==> src/rtl/booth_mult_seq_if.sv <==
`timescale 1ns/1ps
`default_nettype none
// ============================================================================
// Module      : booth_mult_seq_if
// Description : Handshake and operand/result bundle for booth_mult_seq.
//               master : drives start, signed_mode, x, y; observes busy,
//                        done, product.
//               slave  : the multiplier side of the same signals.
// Revision    : 1.0 - initial release
// ============================================================================
interface booth_mult_seq_if #(
    parameter int WIDTH = 8
) ();
    logic                   start;
    logic                   signed_mode;
    logic [WIDTH-1:0]       x;
    logic [WIDTH-1:0]       y;
    logic                   busy;
    logic                   done;
    logic [2*WIDTH-1:0]     product;

    modport master (
        output start, signed_mode, x, y,
        input  busy, done, product
    );

    modport slave (
        input  start, signed_mode, x, y,
        output busy, done, product
    );
endinterface
`default_nettype wire

==> src/rtl/booth_mult_seq.sv <==
`timescale 1ns/1ps
`default_nettype none
// ============================================================================
// Module      : booth_mult_seq
// Description : Iterative radix-4 Booth multiplier, one Booth digit per clock.
//               Operands are extended by two bits (sign- or zero-extension by
//               signed_mode) so a single signed datapath covers both modes.
// Ports       : clk         - rising-edge clock
//               rst         - synchronous active-high reset
//               bus (slave) - start/signed_mode/x/y in, busy/done/product out
// Revision    : 1.0 - initial release
// ============================================================================
module booth_mult_seq #(
    parameter int WIDTH = 8
) (
    input  wire             clk,
    input  wire             rst,
    booth_mult_seq_if.slave bus
);
    localparam int c_E  = WIDTH + 2;        // internal operand width
    localparam int c_N  = c_E / 2;          // Booth digits per operation
    localparam int c_CW = $clog2(c_N + 1);
    localparam logic [c_CW-1:0] c_LAST = c_CW'(c_N - 1);

    typedef enum logic [1:0] {
        S_IDLE = 2'd0,
        S_RUN  = 2'd1,
        S_DONE = 2'd2
    } state_t;

    state_t                 r_state;
    // {r_hi, r_lo, r_prev} is the right-shifting product/multiplier pair.
    // r_hi carries two guard bits so that adding +/-2Y never overflows.
    logic [c_E+1:0]         r_hi;
    logic [c_E-1:0]         r_lo;
    logic                   r_prev;
    logic [c_E-1:0]         r_y;
    logic [c_CW-1:0]        r_cnt;
    logic                   r_busy;
    logic                   r_done;
    logic [2*WIDTH-1:0]     r_product;

    logic                   w_accept;
    logic [c_E-1:0]         w_x_ext;
    logic [c_E-1:0]         w_y_ext;
    logic [2:0]             w_trip;
    logic [c_E:0]           w_mag;
    logic                   w_neg;
    logic [c_E+1:0]         w_mag_ext;
    logic [c_E+1:0]         w_addend;
    logic [c_E+1:0]         w_sum;
    logic [c_E+1:0]         w_hi_next;
    logic [c_E-1:0]         w_lo_next;
    logic                   w_last;

    assign w_accept = bus.start && ((r_state == S_IDLE) || (r_state == S_DONE));

    assign w_x_ext = bus.signed_mode ? {{2{bus.x[WIDTH-1]}}, bus.x} : {2'b00, bus.x};
    assign w_y_ext = bus.signed_mode ? {{2{bus.y[WIDTH-1]}}, bus.y} : {2'b00, bus.y};

    // The current multiplier triplet always sits at the bottom of r_lo
    // because the pair shifts right by two each step.
    assign w_trip = {r_lo[1:0], r_prev};

    // Booth digit select: magnitude (Y or 2Y, E+1 bits) and sign.
    always_comb begin
        w_mag = '0;
        w_neg = 1'b0;
        case (w_trip)
            3'b001, 3'b010: w_mag = {r_y[c_E-1], r_y};
            3'b011:         w_mag = {r_y, 1'b0};
            3'b100: begin
                w_mag = {r_y, 1'b0};
                w_neg = 1'b1;
            end
            3'b101, 3'b110: begin
                w_mag = {r_y[c_E-1], r_y};
                w_neg = 1'b1;
            end
            default: begin
                w_mag = '0;
                w_neg = 1'b0;
            end
        endcase
    end

    // Negation is one's complement with the +1 folded into the adder carry-in.
    assign w_mag_ext = {w_mag[c_E], w_mag};
    assign w_addend  = w_neg ? ~w_mag_ext : w_mag_ext;
    assign w_sum     = r_hi + w_addend + {{(c_E+1){1'b0}}, w_neg};

    // Arithmetic right shift of the whole pair by one Booth digit.
    assign w_hi_next = {{2{w_sum[c_E+1]}}, w_sum[c_E+1:2]};
    assign w_lo_next = {w_sum[1:0], r_lo[c_E-1:2]};

    assign w_last = (r_cnt == c_LAST);

    always_ff @(posedge clk) begin
        if (rst) begin
            r_state   <= S_IDLE;
            r_hi      <= '0;
            r_lo      <= '0;
            r_prev    <= 1'b0;
            r_y       <= '0;
            r_cnt     <= '0;
            r_busy    <= 1'b0;
            r_done    <= 1'b0;
            r_product <= '0;
        end else begin
            r_done <= 1'b0;
            if (w_accept) begin
                r_state <= S_RUN;
                r_hi    <= '0;
                r_lo    <= w_x_ext;
                r_prev  <= 1'b0;
                r_y     <= w_y_ext;
                r_cnt   <= '0;
                r_busy  <= 1'b1;
            end else begin
                case (r_state)
                    S_RUN: begin
                        r_hi   <= w_hi_next;
                        r_lo   <= w_lo_next;
                        r_prev <= r_lo[1];
                        r_cnt  <= r_cnt + c_CW'(1);
                        if (w_last) begin
                            // Low 2*WIDTH bits of the final shifted pair.
                            r_state   <= S_DONE;
                            r_busy    <= 1'b0;
                            r_done    <= 1'b1;
                            r_product <= {w_hi_next[WIDTH-3:0], w_lo_next};
                        end
                    end
                    S_DONE: begin
                        r_state <= S_IDLE;
                    end
                    default: begin
                        r_state <= S_IDLE;
                    end
                endcase
            end
        end
    end

    assign bus.busy    = r_busy;
    assign bus.done    = r_done;
    assign bus.product = r_product;

endmodule
`default_nettype wire
==> src/flat_wrapper.sv <==
// flat-port wrapper written by rule: the top's interface ports become plain ports
module booth_mult_seq_flat 
#(
    parameter int WIDTH = 8
)
  (clk, rst, bus_start, bus_signed_mode, bus_x, bus_y, bus_busy, bus_done, bus_product);
  booth_mult_seq_if #(.WIDTH(WIDTH)) bus_i ();
  input  wire clk;
  input  wire rst;
  input wire logic [$bits(bus_i.start)-1:0] bus_start;
  input wire logic [$bits(bus_i.signed_mode)-1:0] bus_signed_mode;
  input wire logic [$bits(bus_i.x)-1:0] bus_x;
  input wire logic [$bits(bus_i.y)-1:0] bus_y;
  output wire logic [$bits(bus_i.busy)-1:0] bus_busy;
  output wire logic [$bits(bus_i.done)-1:0] bus_done;
  output wire logic [$bits(bus_i.product)-1:0] bus_product;
  assign bus_i.start = bus_start;
  assign bus_i.signed_mode = bus_signed_mode;
  assign bus_i.x = bus_x;
  assign bus_i.y = bus_y;
  assign bus_busy = bus_i.busy;
  assign bus_done = bus_i.done;
  assign bus_product = bus_i.product;
  booth_mult_seq #(.WIDTH(WIDTH)) u_core (.clk(clk), .rst(rst), .bus(bus_i));
endmodule
==> config.mk <==
export PLATFORM = ihp-sg13g2
export DESIGN_NAME = booth_mult_seq_flat
export DESIGN_NICKNAME = d
export VERILOG_FILES = /design/src/rtl/booth_mult_seq_if.sv /design/src/rtl/booth_mult_seq.sv /design/src/flat_wrapper.sv
export SDC_FILE = /design/constraint.sdc
export NUM_CORES = 1
export LEC_CHECK = 0
export BUFFER_PORTS_ARGS = -buffer_cell sg13g2_buf_2
export CORE_MARGIN = 30
export CORE_UTILIZATION = 35
export DETAILED_ROUTE_END_ITERATION = 16
export PLACE_DENSITY_LB_ADDON = 0.2
export RECOVER_POWER = 50
export SLEW_MARGIN = 0
export SYNTH_ARGS = -nofsm -noshare
export SYNTH_HDL_FRONTEND = slang
export SYNTH_SLANG_ARGS = --single-unit
==> constraint.sdc <==
create_clock -name clk -period 2.33 [get_ports clk]
set_input_delay 0.466 -clock clk [delete_from_list [all_inputs] [get_ports clk]]
set_output_delay 0.466 -clock clk [all_outputs]
set_load 0.1 [all_outputs]
==> results of run 1 <==
[layer usage]
layer | wire length, um | share of wire, % | vias to the layer above | track usage, %
Metal1 | - | - | 1426 | -
Metal2 | 5730 | 55 | 1104 | 10.7
Metal3 | 4610 | 44 | 36 | 6.95
Metal4 | 140 | 1.3 | 0 | 0
Metal5 | 0 | 0 | - | 0
[final timing paths]
kind | slack, ps | from | endpoint
worst max-delay path | 350 | u_core.r_lo[1]$_SDFFE_PP0P_ | u_core.r_hi[7]$_SDFFE_PP0P_
worst max register to register | 350 | u_core.r_lo[1]$_SDFFE_PP0P_ | u_core.r_hi[7]$_SDFFE_PP0P_
worst min register to register | 300 | u_core.bus.product[2]$_SDFFE_PP0P_ | u_core.bus.product[2]$_SDFFE_PP0P_
worst min-delay path | 300 | u_core.bus.product[2]$_SDFFE_PP0P_ | u_core.bus.product[2]$_SDFFE_PP0P_
[cells in the final DEF, fill, tap and decap left out]
master / netlist / layout
xor2_1: 13 / 13
a221oi_1: 8 / 8
or2_1: 6 / 6
nor2_1: 44 / 44
nor2b_1: 12 / 12
a21oi_1: 44 / 44
nand4_1: 4 / 4
or3_2: 1 / 1
tiehi: 1 / 52
and3_1: 3 / 3
buf_1: 16 / 44
nand3_1: 11 / 11
o21ai_1: 12 / 12
nand3b_1: 3 / 3
a21oi_2: 1 / 1
and2_1: 9 / 9
nand2b_1: 7 / 7
buf_4: 1 / 9
nor3_1: 14 / 14
buf_2: 0 / 17
nand2_1: 68 / 68
mux2_1: 2 / 2
inv_1: 11 / 15
a22oi_1: 9 / 9
dfrbpq_1: 52 / 52
xnor2_1: 12 / 12
[per-stage QoR]
| step | utilization (%) | hold WS (ps) | cells | instance area (um2) |
|---|---|---|---|---|
| after floorplan | - | 278 | 417 | 5780 |
| after global placement | 40.8 | 289 | 459 | 6110 |
| after detailed placement | 40.8 | 293 | 459 | 6110 |
| after CTS | 41.8 | 307 | 472 | 6270 |
| after global routing | 41.6 | 323 | 472 | 6230 |
| final | 41.6 | 302 | 472 | 6230 |
[cells by family after synthesis]
group / count (synthesis)
AND/OR/NAND/NOR: 182
buffers and inverters: 30
XOR/XNOR: 25
AO/OA/AOI/OAI: 74
multiplexers: 2
flip-flops: 52
other: 1
[cell type report]
type | instances | area [um2]
clock inverter | 4 | 21.8
inverter | 11 | 59.9
tie | 52 | 377
fill | 988 | 8750
clock buffer | 9 | 131
timing repair buffer | 61 | 474
sequential | 52 | 2550
multi-input combinational | 283 | 2620
[where the power goes]
group          internal (mW)  switching [mW]
Sequential              1.24          0.0190
Combinational         0.0693           0.113
Clock                  0.148           0.208
[flip-flops by register name (all words and copies together) (netlist names)]
register / count
u_core.bus.product: 16
u_core.r_lo: 10
u_core.r_hi: 9
u_core.r_y: 9
u_core.r_cnt: 3
u_core.r_state: 2
u_core.bus.busy: 1
u_core.bus.done: 1
u_core.r_prev: 1
[critical path, cell delays in order, from the launching register on]
cell	delay [ps]
dfrbpq_1	260
buf_1	220
nand2b_1	190
nor3_1	120
or3_2	150
nor3_1	50
o21ai_1	220
a22oi_1	180
o21ai_1	170
nand4_1	130
mux2_1	140
nand2_1	30
==> results.yml, run 1 <==
timing:
  drv_fanout: 0
  worst_pin_slew_ps: 470
  setup_slack_ps: 353
  rsz0062_at_grt: "false"
  period_share_pct: 84.8
  tns_ps: 0
  min_period_ps: 1980
  fmax_mhz: 506
  maxSlewViolCount: 0
  setup_viol: 0
  hold_viol_final: 0
  skew_ps: 10.9
  slew_headroom_pct: 81.3
logic_synthesis:
  synth_simple_gate_area_share_pct: 27.4
  ys_seq_elements: 52
  synthFlopType: "dfrbpq_1"
  synth_xor_area_share_pct: 6.71
  synth.area.top_cells: "dfrbpq_1, nand2_1, a21oi_1, nor2_1, xor2_1"
  netlist_instances: 366
  synth_cell_type_count: 26
  syn-cell-area_um2: 5410
  yosysSeqAreaShare_pct: 47.1
  synth_compound_area_share_pct: 13.6
  avgSynthCellArea_um2: 14.8
  synthTopCellsByCount: "nand2_1, dfrbpq_1, a21oi_1, nor2_1, buf_1"
  synthMuxAreaShare_pct: 0.671
  yosys.area.top_type: "dfrbpq_1"
  ys_warn_count: 1
  yosys.cell_count.top_type: "nand2_1"
  yosysTopAreaCellShare_pct: 47.1
  synth_comb_area_leader: "simple AND/OR/NAND/NOR gates"
clocking:
  clk_pin_slew_ps: 60
  clkLatencyLatePin_ps: 250
  cts_hold_buf: 0
  numCtsBuffers: 9
  cts_tree: "done"
  cts_buffer_depth: 2
  cts_sinks: 52
  ctsResizeCount: 0
  cts_max_level: 3
  cts_setup_buffers: 0
  cts_root_buffer: "buf_4"
pwr:
  vdd_drop_max_uv: 3870
  power_mw: 1.80
  p_per_area_nw_per_um2: 289
  power.leakage_nw: 556
die:
  taps: 0
  die_width_um: 184
  row_count: 32
  die_area_um2: 34000
  coreArea_um2: 15000
  io_pins: 38
  die_h_um: 184
  initial_core_util_pct: 36.1
cells_and_area:
  syn2layout_area_growth_pct: 15.1
  drive_above_1_share_pct: 5.93
  antenna_cells: 0
  nets: 490
run:
  drv_cap: 0
grt:
  grt_start_max_net_pins: 9
  antenna_found_initial: 0
  grt_use_total_pct: 4.31
  grt_pass1_wl_mm: 16.6
  grt_pass1_vias: 2602
  overflow: 0
worst_setup_path:
  required_ps: 2460
  path_class: "register to register"
  end_kind: "register"
  reg2reg_depth: 11
  cp_max_fo: 8
  cp-start-kind: "register"
  arrival_ps: 2110
min_path:
  hold_depth: 2
  hold_class: "register to register"
routing:
  ant_nets: 0
  wl_per_cell_um: 22.2
  drt_iter0_markers: 54
  drt_pass1_iterations: 4
  drc: 0
  routed_wl_mm: 10.5
  num_vias: 2566
  drt-vias-per-instance: 5.44
place:
  port_buffers: 37
  place_congestion: 0.494
  place_ws_ps: 395
  dp_hpwl_mm: 8.44
run_status:
  status: "completed"
(Power assumes the default switching activity.)
==> inputs of run 2 (changes only) <==
==> constraint.sdc (replaced) <==
create_clock -name clk -period 1.6 [get_ports clk]
set_input_delay 0.32 -clock clk [delete_from_list [all_inputs] [get_ports clk]]
set_output_delay 0.32 -clock clk [all_outputs]
set_load 0.1 [all_outputs]
==> results.yml, run 2 (synthesis gave the netlist of run 1 again) <==
run_status:
  status: "finished, violations left"
  violations: "setup timing"
worst_setup_path:
  reg2reg_depth: 11
  arrival_ps: 1820
  cp-start-kind: "register"
  path_class: "register to register"
  required_ps: 1710
  cp_max_fo: 7
  end_kind: "register"
cells_and_area:
  fill_cells: 971
  drive_above_1_share_pct: 12.2
  syn2layout_area_growth_pct: 26.5
  mostFrequentLayoutCell: "buf_1"
  post-route-cell-area_um2: 6850
  nets: 550
  mostFrequentLayoutCells: "buf_1, nand2_1, tiehi"
  largest_register_ffs: 16
  antenna_cells: 0
grt:
  grt_start_max_net_pins: 9
  grt_pass1_wl_mm: 17.2
  overflow: 0
  antenna_found_initial: 0
  grt_use_total_pct: 4.42
  grt_pass1_vias: 2797
die:
  die_area_um2: 34000
  row_count: 32
  io_pins: 38
  die_h_um: 184
  initial_core_util_pct: 36.1
  die_width_um: 184
  taps: 0
  coreArea_um2: 15000
timing:
  fmax_mhz: 585
  slew_headroom_pct: 82.8
  hold_viol_final: 0
  skew_ps: 4.00
  maxSlewViolCount: 0
  setup_slack_ps: -108
  drv_fanout: 0
  min_period_ps: 1710
  worst_pin_slew_ps: 431
  setup_viol: 7
  rsz0062_at_grt: "true"
  period_share_pct: 107
  hold_ws_ps: 246
  tns_ps: -465
clocking:
  clkLatencyLatePin_ps: 240
  cts_max_level: 3
  cts_sinks: 52
  cts_root_buffer: "buf_4"
  cts_buffer_depth: 2
  clk_pin_slew_ps: 50
  cts_tree: "done"
  numCtsBuffers: 9
  cts_hold_buf: 0
routing:
  drt_iter0_markers: 162
  wl_metal2_mm: 6.29
  metal3_length_mm: 4.74
  routed_wl_mm: 11.2
  num_vias: 2747
  metal4_length_um: 126
  drc: 0
  ant_nets: 0
  drt-vias-per-instance: 5.16
  wl_per_cell_um: 21.0
  drt_pass1_iterations: 4
min_path:
  hold_class: "primary input to register"
  hold_depth: 3
place:
  dp_hpwl_mm: 8.96
  port_buffers: 37
  place_congestion: 0.492
  dpl_cell_area_um2: 6500
pwr:
  p_per_area_nw_per_um2: 389
  power.leakage_nw: 525
  vdd_drop_max_uv: 4220
run:
  drv_cap: 0
## run 2: cell types whose count changed in the layout (fill, tap and decap cells not counted), moves of 4 or more
| cell | before | now |
|---|---|---|
| nand2_2 | 0 | 4 |
| buf_8 | 0 | 4 |
| nor2_2 | 0 | 5 |
| buf_1 | 44 | 89 |
| a21oi_1 | 44 | 40 |
| nor3_1 | 14 | 10 |
| nor2_1 | 44 | 39 |
| nor3_2 | 0 | 4 |
| buf_2 | 17 | 28 |
| nand2_1 | 68 | 64 |
| a21oi_2 | 1 | 5 |
## run 2: power breakdown
| group | internal, mW | switching, mW | total, mW |
|---|---|---|---|
| clock | 0.215 | 0.290 | 0.505 |
| sequential | 1.81 | 0.0280 | 1.84 |
| combinational | 0.134 | 0.188 | 0.322 |
| total | 2.16 | 0.505 | 2.66 |
## run 2: per-stage QoR
step,instances,util (%),worst slack (ps),power (mW)
2_1_floorplan,417,-,-3.72,2.06
3_3_place_gp,508,43.4,-87.7,2.16
3_5_place_dp,508,43.4,-94.5,2.16
4_1_cts,531,45.6,-41.2,2.69
5_1_grt,532,45.7,-236,2.76
6_report,532,45.7,-108,2.66
## run 2: critical path, cell delays in order, from the launching register on
cell      delay [ps]
dfrbpq_2         220
or2_1            120
a221oi_1         180
nand3b_1         130
nand4_1          150
o21ai_1          120
a22oi_1          110
buf_2            110
o21ai_1          120
a21oi_2           90
xnor2_1          130
o21ai_1          100
## run 2: routing by layer
layer   vias up  track usage (%)  part of all wire [%]
Metal1     1554                -                     -
Metal2     1161             11.2                    56
Metal3       32             6.98                    43
Metal4        0                0                   1.1
Metal5        -                0                     0
## run 2: cell type report
type / instances / area [um2] / share of cell area [%]
sequential: 52 / 2550 / 37.3
clock inverter: 4 / 21.8 / 0.318
timing repair buffer: 121 / 994 / 14.5
tie: 52 / 377 / 5.51
inverter: 11 / 59.9 / 0.875
clock buffer: 9 / 131 / 1.91
multi-input combinational: 283 / 2710 / 39.6
## run 2: final timing paths
| check | endpoint | slack [ps] | from |
|---|---|---|---|
| worst min register to register | u_core.bus.product[3]$_SDFFE_PP0P_ | 300 | u_core.bus.product[3]$_SDFFE_PP0P_ |
| worst max register to register | u_core.r_hi[5]$_SDFFE_PP0P_ | -110 | u_core.r_lo[0]$_SDFFE_PP0P_ |
| worst max-delay path | u_core.r_hi[5]$_SDFFE_PP0P_ | -110 | u_core.r_lo[0]$_SDFFE_PP0P_ |
| worst min-delay path | u_core.r_y[3]$_SDFFE_PP0P_ | 250 | bus_y[3] |
## run 2: repair_timing
item                                    CTS  global route
pin swaps                                25            21
setup buffers                            10             1
gates resized for setup                  20            10
endpoints found under the setup margin   10            12
hold endpoints to repair                  0             0
==> inputs of run 3 (changes only) <==
--- a/config.mk
+++ b/config.mk
@@ -7,7 +7,7 @@
 export LEC_CHECK = 0
 export BUFFER_PORTS_ARGS = -buffer_cell sg13g2_buf_2
 export CORE_MARGIN = 30
-export CORE_UTILIZATION = 35
+export CORE_UTILIZATION = 53
 export DETAILED_ROUTE_END_ITERATION = 16
 export PLACE_DENSITY_LB_ADDON = 0.2
 export RECOVER_POWER = 50
==> results.yml, run 3 (synthesis gave the netlist of run 1 again) <==
clocking:
  cts_max_level: 3
  numCtsBuffers: 9
  cts_hold_buf: 0
  cts_root_buffer: "buf_4"
  cts_buffer_depth: 2
  clk_pin_slew_ps: 50
  clkLatencyLatePin_ps: 230
  cts_sinks: 52
  cts_tree: "done"
timing:
  rsz0062_at_grt: "true"
  tns_ps: -1190
  hold_ws_ps: 222
  min_period_ps: 1740
  fmax_mhz: 575
  setup_viol: 15
  drv_fanout: 0
  setup_slack_ps: -139
  skew_ps: 7.25
  period_share_pct: 109
  hold_viol_final: 0
  slew_headroom_pct: 82.6
  maxSlewViolCount: 0
  worst_pin_slew_ps: 436
routing:
  top_layer_used: "Metal4"
  wl_per_cell_um: 20.5
  routed_wl_mm: 11.2
  drc: 0
  metal3_length_mm: 4.41
  metal4_length_um: 552
  wl_metal2_mm: 6.27
  num_vias: 2971
  ant_nets: 0
  drt_iter0_markers: 188
  drt_pass1_iterations: 4
  drt-vias-per-instance: 5.42
worst_setup_path:
  slowest_stage: "dfrbpq_2"
  arrival_ps: 1850
  required_ps: 1710
  max_stage_delay_ps: 220
  crit_family: "compound AO/OA/AOI/OAI gates"
  crit_top_cell: "o21ai_1"
  cp-start-kind: "register"
  path_buf_inv: 2
  cp_max_fo: 6
  end_kind: "register"
  cp_cell_sequence: "or2_1 -> a221oi_1 -> buf_2 -> nand3b_1 -> nand4_1 -> o21ai_1 -> a22oi_1 -> buf_1 -> o21ai_1 -> a21oi_1 -> xnor2_1 -> o21ai_1"
  path_class: "register to register"
pwr:
  power_mw: 2.70
  p_switching_mw: 0.514
  vdd_drop_max_uv: 3630
  power.leakage_nw: 214
  seqPwrFrac_pct: 68.0
  pwr-share-clk_pct: 19.6
  p_int_mw: 2.19
  p_per_area_nw_per_um2: 392
  p_comb_share_pct: 12.4
  p_sw_share_pct: 19.0
cells_and_area:
  nets: 563
  fill_cells: 494
  antenna_cells: 0
  stdcell_count: 548
  post-route-cell-area_um2: 6880
  utilization_pct: 69.8
  regArea_um2: 2550
  mostFrequentLayoutCells: "buf_1, nand2_1, tiehi"
  largest_register_ffs: 16
  mostFrequentLayoutCell: "buf_1"
  syn2layout_area_growth_pct: 27.2
  multi_input_area_um2: 2670
  drive_above_1_share_pct: 9.49
min_path:
  hold_class: "primary input to register"
die:
  coreArea_um2: 9860
  die_h_um: 161
  initial_core_util_pct: 54.9
  io_pins: 38
  taps: 0
  die_width_um: 161
  die_area_um2: 25900
  row_count: 26
grt:
  grt_use_total_pct: 5.93
  grt_pass1_vias: 3029
  overflow: 0
  antenna_found_initial: 0
  grt_pass1_wl_mm: 17.9
  grt_start_max_net_pins: 9
place:
  dpl_cell_area_um2: 6450
  place_congestion: 0.496
  dp_cells: 500
  place_ws_ps: -107
  dp_hpwl_mm: 8.38
  port_buffers: 37
run_status:
  status: "finished, violations left"
  violations: "setup timing"
run:
  drv_cap: 0
run 3: cell types whose count changed in the layout (fill, tap and decap cells not counted), sizes merged:
cell and change:
buf +16
run 3: repair_timing:
| action | in CTS | in global routing |
|---|---|---|
| setup buffers | 24 | 12 |
| pin swaps | 13 | 24 |
| endpoints found under the setup margin | 8 | 17 |
| resized for setup | 7 | 5 |
| hold endpoints to repair | 0 | 0 |
run 3: layout make-up:
| type | count | share of cell area, % |
|---|---|---|
| tie | 52 | 5.48 |
| timing repair buffer | 134 | 15.3 |
| sequential | 52 | 37.1 |
| multi-input combinational | 283 | 38.7 |
| inverter | 11 | 0.870 |
| clock buffer | 12 | 2.21 |
| clock inverter | 4 | 0.316 |
run 3: path summary, 6_finish.rpt:
kind,start,end,slack [ps],cells past startpoint
setup / recovery,u_core.r_prev$_SDFFE_PP0P_,u_core.bus.product[15]$_SDFFE_PP0P_,-140,12
hold / removal,rst,u_core.bus.product[14]$_SDFFE_PP0P_,220,2
setup reg to reg,u_core.r_prev$_SDFFE_PP0P_,u_core.bus.product[15]$_SDFFE_PP0P_,-140,12
hold reg to reg,u_core.bus.product[5]$_SDFFE_PP0P_,u_core.bus.product[5]$_SDFFE_PP0P_,300,2
run 3: per-layer routing:
layer | global-route usage [%] | vias to the layer above
Metal1 | - | 1572
Metal2 | 16.0 | 1321
Metal3 | 8.44 | 78
Metal4 | 0.173 | 0
Metal5 | 0 | -
run 3: power groups by stage:
stage	clock network, mW	logic (mW)	registers [mW]
floorplan	0	0.199	1.86
global placement	0	0.283	1.86
detailed placement	0	0.287	1.86
CTS	0.549	0.312	1.84
global route	0.589	0.372	1.84
finish	0.529	0.335	1.84
run 3: worst register-to-register path, delay by kind of cell, from the launching register on:
kind            cells  stage delay (ps)
simple gates        3              390
xor+xnor            1              130
compound gates      6              660
flops               1              220
buf+inv             2              220
